[config.mk]
export PLATFORM = ihp-sg13g2
export DESIGN_NAME = eth_rx_frame_parser
export DESIGN_NICKNAME = d
export VERILOG_FILES = /design/src/rtl/eth_pkg.sv /design/src/rtl/eth_crc32_d8.sv /design/src/rtl/eth_rx_frame_parser.sv
export SDC_FILE = /design/constraint.sdc
export NUM_CORES = 1
export LEC_CHECK = 0
export ABC_CLOCK_PERIOD_IN_PS = 3500
export BUFFER_PORTS_ARGS = -buffer_cell sg13g2_buf_2
export CAP_MARGIN = 25
export CORE_ASPECT_RATIO = 1.75
export CORE_UTILIZATION = 40
export CTS_BUF_LIST = sg13g2_buf_16
export CTS_CLUSTER_SIZE = 4
export DETAILED_ROUTE_END_ITERATION = 8
export PLACE_DENSITY = 0.61
export SETUP_SLACK_MARGIN = 0.05
export SKIP_LAST_GASP = 1
export SYNTH_ARGS = -nofsm -noshare
export SYNTH_HDL_FRONTEND = slang
export SYNTH_HIERARCHICAL = 1
export SYNTH_SLANG_ARGS = --single-unit
[constraint.sdc]
create_clock -name clk -period 3.5 [get_ports clk]
set_input_delay 0.525 -clock clk [delete_from_list [all_inputs] [get_ports clk]]
set_output_delay 0.525 -clock clk [all_outputs]
set_load 0.03 [all_outputs]
[src/rtl/eth_pkg.sv]
// Shared Ethernet definitions: framing constants, CRC32 constants and the
// receive parser state encoding.
package eth_pkg;

  localparam logic [7:0]  PREAMBLE_BYTE = 8'h55;
  localparam logic [7:0]  SFD_BYTE      = 8'hD5;
  localparam logic [31:0] CRC_INIT      = 32'hFFFF_FFFF;
  localparam logic [31:0] CRC_RESIDUE   = 32'hDEBB_20E3;
  localparam logic [31:0] CRC_POLY_REFL = 32'hEDB8_8320;
  localparam logic [47:0] BCAST_MAC     = 48'hFFFF_FFFF_FFFF;
  localparam int          HDR_BYTES     = 14;
  localparam int          FCS_BYTES     = 4;

  typedef enum logic [2:0] {
    IDLE,
    PRE,
    HDR,
    PAY,
    END,
    DROP
  } rx_state_t;

endpackage

[src/rtl/eth_crc32_d8.sv]
// Combinational one-byte step of the reflected (LSB-first) CRC32 used for the
// Ethernet FCS; shared by the receive checker and the transmit generator.
module eth_crc32_d8
  import eth_pkg::*;
(
  input  logic [31:0] crc_in,
  input  logic [7:0]  data,
  output logic [31:0] crc_out
);

  logic [31:0] c;

  always_comb begin
    c = crc_in;
    for (int i = 0; i < 8; i++) begin
      if (c[0] ^ data[i]) begin
        c = (c >> 1) ^ CRC_POLY_REFL;
      end else begin
        c = c >> 1;
      end
    end
    crc_out = c;
  end

endmodule

[src/rtl/eth_rx_frame_parser.sv]
// GMII receive parser: strips preamble/SFD, filters on destination MAC,
// extracts header fields, strips the FCS and issues a per-frame verdict.
module eth_rx_frame_parser
  import eth_pkg::*;
#(
  parameter int MIN_FRAME = 64,
  parameter int MAX_FRAME = 1518,
  parameter bit CHECK_MAC = 1'b1
) (
  input  logic        clk,
  input  logic        rst_n,
  input  logic        rx_dv,
  input  logic [7:0]  rxd,
  input  logic [47:0] local_mac,
  output logic        payload_valid,
  output logic [7:0]  payload_data,
  output logic        payload_sof,
  output logic        payload_eof,
  output logic        frame_done,
  output logic        frame_good,
  output logic [47:0] src_mac,
  output logic [15:0] eth_type,
  output logic [15:0] good_cnt,
  output logic [15:0] err_cnt
);

  localparam logic [10:0] LEN_SAT   = 11'(MAX_FRAME + 1);
  localparam logic [10:0] LEN_MIN   = 11'(MIN_FRAME);
  localparam logic [10:0] LEN_MAX   = 11'(MAX_FRAME);
  localparam logic [10:0] DEST_LAST = 11'd5;
  localparam logic [10:0] HDR_LAST  = 11'(HDR_BYTES - 1);
  localparam logic [2:0]  LINE_FULL = 3'(FCS_BYTES);

  rx_state_t                   state_reg;
  logic [2:0]                  pre_cnt_reg;
  logic [10:0]                 len_reg;
  logic [31:0]                 crc_reg;
  logic [55:0]                 hdr_sr_reg;
  logic [FCS_BYTES-1:0][7:0]   dline_reg;
  logic [2:0]                  dfill_reg;
  logic                        sof_pend_reg;

  logic [31:0] crc_next;
  logic [10:0] len_next;
  logic [47:0] dest_now;
  logic [63:0] hdr_tail;
  logic        dest_ok;
  logic        len_ok;
  logic        crc_ok;

  eth_crc32_d8 u_crc (
    .crc_in  (crc_reg),
    .data    (rxd),
    .crc_out (crc_next)
  );

  // The length counter saturates one past the maximum so an oversize frame
  // stays flagged however long it runs.
  assign len_next = (len_reg == LEN_SAT) ? LEN_SAT : len_reg + 11'd1;
  assign hdr_tail = {hdr_sr_reg, rxd};
  assign dest_now = {hdr_sr_reg[39:0], rxd};
  assign dest_ok  = !CHECK_MAC || (dest_now == local_mac) || (dest_now == BCAST_MAC);
  assign len_ok   = (len_reg >= LEN_MIN) && (len_reg <= LEN_MAX);
  assign crc_ok   = (crc_reg == CRC_RESIDUE);

  always_ff @(posedge clk or negedge rst_n) begin
    if (!rst_n) begin
      state_reg     <= IDLE;
      pre_cnt_reg   <= '0;
      len_reg       <= '0;
      crc_reg       <= '0;
      hdr_sr_reg    <= '0;
      dline_reg     <= '0;
      dfill_reg     <= '0;
      sof_pend_reg  <= 1'b0;
      payload_valid <= 1'b0;
      payload_data  <= '0;
      payload_sof   <= 1'b0;
      payload_eof   <= 1'b0;
      frame_done    <= 1'b0;
      frame_good    <= 1'b0;
      src_mac       <= '0;
      eth_type      <= '0;
      good_cnt      <= '0;
      err_cnt       <= '0;
    end else begin
      payload_valid <= 1'b0;
      payload_sof   <= 1'b0;
      payload_eof   <= 1'b0;
      frame_done    <= 1'b0;
      frame_good    <= 1'b0;
      case (state_reg)
        // END shares the start-of-frame decode so back-to-back bytes are not lost.
        IDLE, END: begin
          if (rx_dv) begin
            if (rxd == PREAMBLE_BYTE) begin
              state_reg   <= PRE;
              pre_cnt_reg <= 3'd1;
            end else begin
              state_reg <= DROP;
              err_cnt   <= err_cnt + 16'd1;
            end
          end else begin
            state_reg <= IDLE;
          end
        end
        PRE: begin
          if (!rx_dv) begin
            state_reg <= IDLE;
          end else if (rxd == PREAMBLE_BYTE) begin
            if (pre_cnt_reg == 3'd7) begin
              state_reg <= DROP;
              err_cnt   <= err_cnt + 16'd1;
            end else begin
              pre_cnt_reg <= pre_cnt_reg + 3'd1;
            end
          end else if (rxd == SFD_BYTE) begin
            state_reg <= HDR;
            crc_reg   <= CRC_INIT;
            len_reg   <= '0;
          end else begin
            state_reg <= DROP;
            err_cnt   <= err_cnt + 16'd1;
          end
        end
        HDR: begin
          if (!rx_dv) begin
            state_reg   <= END;
            frame_done  <= 1'b1;
            payload_eof <= 1'b1;
            err_cnt     <= err_cnt + 16'd1;
          end else begin
            crc_reg    <= crc_next;
            len_reg    <= len_next;
            hdr_sr_reg <= hdr_tail[55:0];
            if (len_reg == DEST_LAST && !dest_ok) begin
              state_reg <= DROP;
            end else if (len_reg == HDR_LAST) begin
              src_mac      <= hdr_tail[63:16];
              eth_type     <= hdr_tail[15:0];
              state_reg    <= PAY;
              dfill_reg    <= '0;
              sof_pend_reg <= 1'b1;
            end
          end
        end
        PAY: begin
          if (!rx_dv) begin
            state_reg   <= END;
            frame_done  <= 1'b1;
            payload_eof <= 1'b1;
            if (crc_ok && len_ok) begin
              frame_good <= 1'b1;
              good_cnt   <= good_cnt + 16'd1;
            end else begin
              err_cnt <= err_cnt + 16'd1;
            end
          end else begin
            crc_reg   <= crc_next;
            len_reg   <= len_next;
            dline_reg <= {dline_reg[FCS_BYTES-2:0], rxd};
            // The newest four bytes are always withheld: they may be the FCS.
            if (dfill_reg != LINE_FULL) begin
              dfill_reg <= dfill_reg + 3'd1;
            end else if (len_next != LEN_SAT) begin
              payload_valid <= 1'b1;
              payload_data  <= dline_reg[FCS_BYTES-1];
              payload_sof   <= sof_pend_reg;
              sof_pend_reg  <= 1'b0;
            end
          end
        end
        DROP: begin
          if (!rx_dv) begin
            state_reg <= IDLE;
          end
        end
        default: state_reg <= IDLE;
      endcase
    end
  end

endmodule

==> impl_metrics.py <==
metrics = {
    "die": {
        "die_w_um": 210,
        "ioPinCount": 168,
        "well_tap_count": 0,
        "die_area_mm2": 0.0715,
        "core_mm2": 0.0527,
        "initial_core_util_pct": 40.6,
        "row_count": 80,
        "die_y_um": 341,
    },
    "clock_network": {
        "cts_made_buffers": 80,
        "clock_sinks": 249,
        "clock_latency_ns": 0.32,
        "cts_setup_buffers": 0,
        "cts_resized": 0,
        "cts.path.max_buffers": 3,
        "htreeDepth": 4,
        "cts_tree": "built",
        "cts_root_buf": "buf_16",
        "clk_pin_slew_ns": 0.02,
        "ctsHoldBuffers": 0,
    },
    "timing": {
        "fin_crit_sh_pct": 65.2,
        "hold_viol": 0,
        "finClkSkew_ns": 0.0283,
        "drv_fanout": 1,
        "rsz0062_at_grt": "false",
        "setup_viol": 0,
        "whs_ns": 0.280,
        "slew_violations": 0,
        "tightest_slew_ns": 0.680,
        "fin_crit_ns": 2.28,
        "relSlewSlack_pct": 72.9,
        "max_freq_mhz": 438,
        "fin_ws_ns": 1.22,
        "timing.setup.tns_ns": 0,
    },
    "power_and_ir_drop": {
        "switching_power_mw": 2.60,
        "sw_frac_of_total_pct": 23.0,
        "p_leak_nw": 1860,
        "power_density_mw_per_mm2": 428,
        "finalPower_mw": 11.3,
        "p_int_mw": 8.73,
        "ir_worst_vdd_mv": 14.9,
        "pwr-share-seq_pct": 43.3,
        "combPwrFrac_pct": 16.9,
        "clockPowerShare_pct": 39.9,
    },
    "setup_path": {
        "arrival_ns": 2.45,
        "path_buf_inv": 3,
        "cpMaxStageDelayCell": "nor4_1",
        "crit_fanout": 8,
        "crit_required_ns": 3.66,
        "slowest_delay_ns": 0.42,
        "startpoint_type": "input pin",
        "path_cells": "buf_2, nand4_1, nor4_1, and2_1, o21ai_1, buf_1, buf_1, nor3_1, a21oi_1",
        "cp_top_family": "simple AND/OR/NAND/NOR gates",
        "path_common_cell": "buf_1",
        "timing_worst_setup_path_type": "in -> reg",
        "critPathCaptureType": "flop",
    },
    "finish": {
        "n_fill_cell": 2835,
        "drive_gt1_share_pct": 20.9,
        "antenna_cells": 0,
        "multiInputGateArea_mm2": 0.00805,
        "utilization_pct": 50.2,
        "area_delta_synth_final_pct": 23.7,
        "seqCellArea_mm2": 0.0122,
        "fin_nets": 1322,
        "largest_reg_flops": 56,
    },
    "placed_design": {
        "hpwl_um": 34100,
        "place.gp.congestion": 0.511,
        "portBuffers": 167,
        "dp_slack_ns": 0.949,
    },
    "synth": {
        "synth_cells": 983,
        "yosys.area_share.xor_xnor_pct": 10.2,
        "synthMuxAreaShare_pct": 13.6,
        "synthSimpleGateAreaFrac_pct": 9.82,
        "synthMostInstantiatedCell": "dfrbpq_1",
        "syn_area_mm2": 0.0214,
        "ys.warnings.count": 4,
        "synth_nets": 1042,
        "synth_comb_area_leader": "multiplexers",
        "avgSynthCellArea_um2": 21.8,
        "synth_ff_type": "dfrbpq_1",
        "synth_top_cell_by_area": "dfrbpq_1",
        "synth_common_cells": "dfrbpq_1, mux2_1, xnor2_1",
        "ys_types": 36,
        "ys_seq_elements": 249,
        "synth_compound_area_share_pct": 3.99,
        "yosysSeqAreaShare_pct": 57.0,
        "synth_area_leaders": "dfrbpq_1, mux2_1, xnor2_1",
        "synth_top_area_share_pct": 57.0,
    },
    "route": {
        "drc": 0,
        "drtIter0Drc": 632,
        "wl_per_cell_um": 35.1,
        "wl_um": 44300,
        "ant_nets": 0,
        "via_per_inst": 6.45,
        "vias": 8148,
        "first_pass_iters": 6,
    },
    "grt": {
        "antenna_found_initial": 0,
        "grt_max_degree": 17,
        "grt_pass1_vias": 8390,
        "track_usage_pct": 8.29,
        "grt_pass1_wl_um": 66100,
        "grt.overflow.total": 0,
    },
    "run": {
        "maxCapViolations": 0,
    },
    "outcome": {
        "violations": "fanout limit",
        "status": "finished, violations left",
    },
    "worst_hold_path": {
        "min_path_type": "reg -> reg",
    },
}
[through the flow]
stage          cells  instance area [um2]
2_1_floorplan    983                21400
3_3_place_gp    1181                22800
3_5_place_dp    1181                22800
4_1_cts         1264                26500
5_1_grt         1264                26500
6_report        1264                26500
[power by group through the flow]
stage          clock network (mW)  registers, mW  logic, mW
2_1_floorplan                   0           4.83       1.40
3_3_place_gp                    0           4.93       1.87
3_5_place_dp                    0           4.93       1.89
4_1_cts                      4.55           4.91       1.90
5_1_grt                      4.68           4.96       2.07
6_report                     4.52           4.90       1.91
[path summary, 6_finish.rpt]
kind,from,endpoint,slack [ns],cells past startpoint
worst max-delay path,rxd[2],crc_reg[15],1.22,9
worst min-delay path,good_cnt[15],good_cnt[15],0.28,1
worst max register to register,crc_reg[31],good_cnt[12],1.36,7
worst min register to register,good_cnt[15],good_cnt[15],0.28,1
max in group asynchronous,rst_n,crc_reg[31],2.05,5
min in group asynchronous,rst_n,good_cnt[13],0.48,1
[cell usage in the layout, fill, tap and decap left out]
| cell | instances |
|---|---|
| inv_2 | 1 |
| and3_1 | 4 |
| xnor2_1 | 105 |
| xor2_1 | 46 |
| nor2_1 | 12 |
| nor4_2 | 4 |
| nand3_1 | 13 |
| inv_1 | 58 |
| buf_1 | 96 |
| or4_2 | 1 |
| o21ai_1 | 33 |
| nor4_1 | 22 |
| dfrbpq_1 | 249 |
| and2_1 | 12 |
| nor3_1 | 42 |
| nand4_1 | 34 |
| nor2b_1 | 4 |
| a21o_1 | 2 |
| or2_1 | 5 |
| nand2_2 | 1 |
| buf_16 | 81 |
| nand2b_1 | 8 |
| and4_1 | 6 |
| buf_2 | 167 |
| a21oi_1 | 49 |
| nor2_2 | 1 |
| mux2_1 | 160 |
| nor2b_2 | 1 |
| nand2_1 | 30 |
| a221oi_1 | 2 |
| or4_1 | 1 |
| and2_2 | 1 |
| a22oi_1 | 5 |
| nand3b_1 | 2 |
| nor3_2 | 6 |
[metal layers]
metal	up-vias	track usage (%)	routed length (um)
Metal1	4170	-	-
Metal2	3771	23.3	25600
Metal3	205	11.1	16900
Metal4	2	0.185	1710
Metal5	-	0	29
[final cells by class]
type	count	share of cell area (%)
sequential	249	46.1
multi-input combinational	612	30.4
clock buffer	81	13.9
timing repair buffer	263	8.36
inverter	57	1.17
clock inverter	2	0.0480
[kinds of logic (layout without fill, tap and decap cells)]
group                     Yosys count  after routing
DFF                               249            249
muxes                             160            160
and+or+nand+nor                   210            210
buffers and inverters             122            403
xor gates and xnor gates          151            151
AOI/OAI and AO/OA                  91             91
No activity file was read; power rests on OpenSTA's default activity.
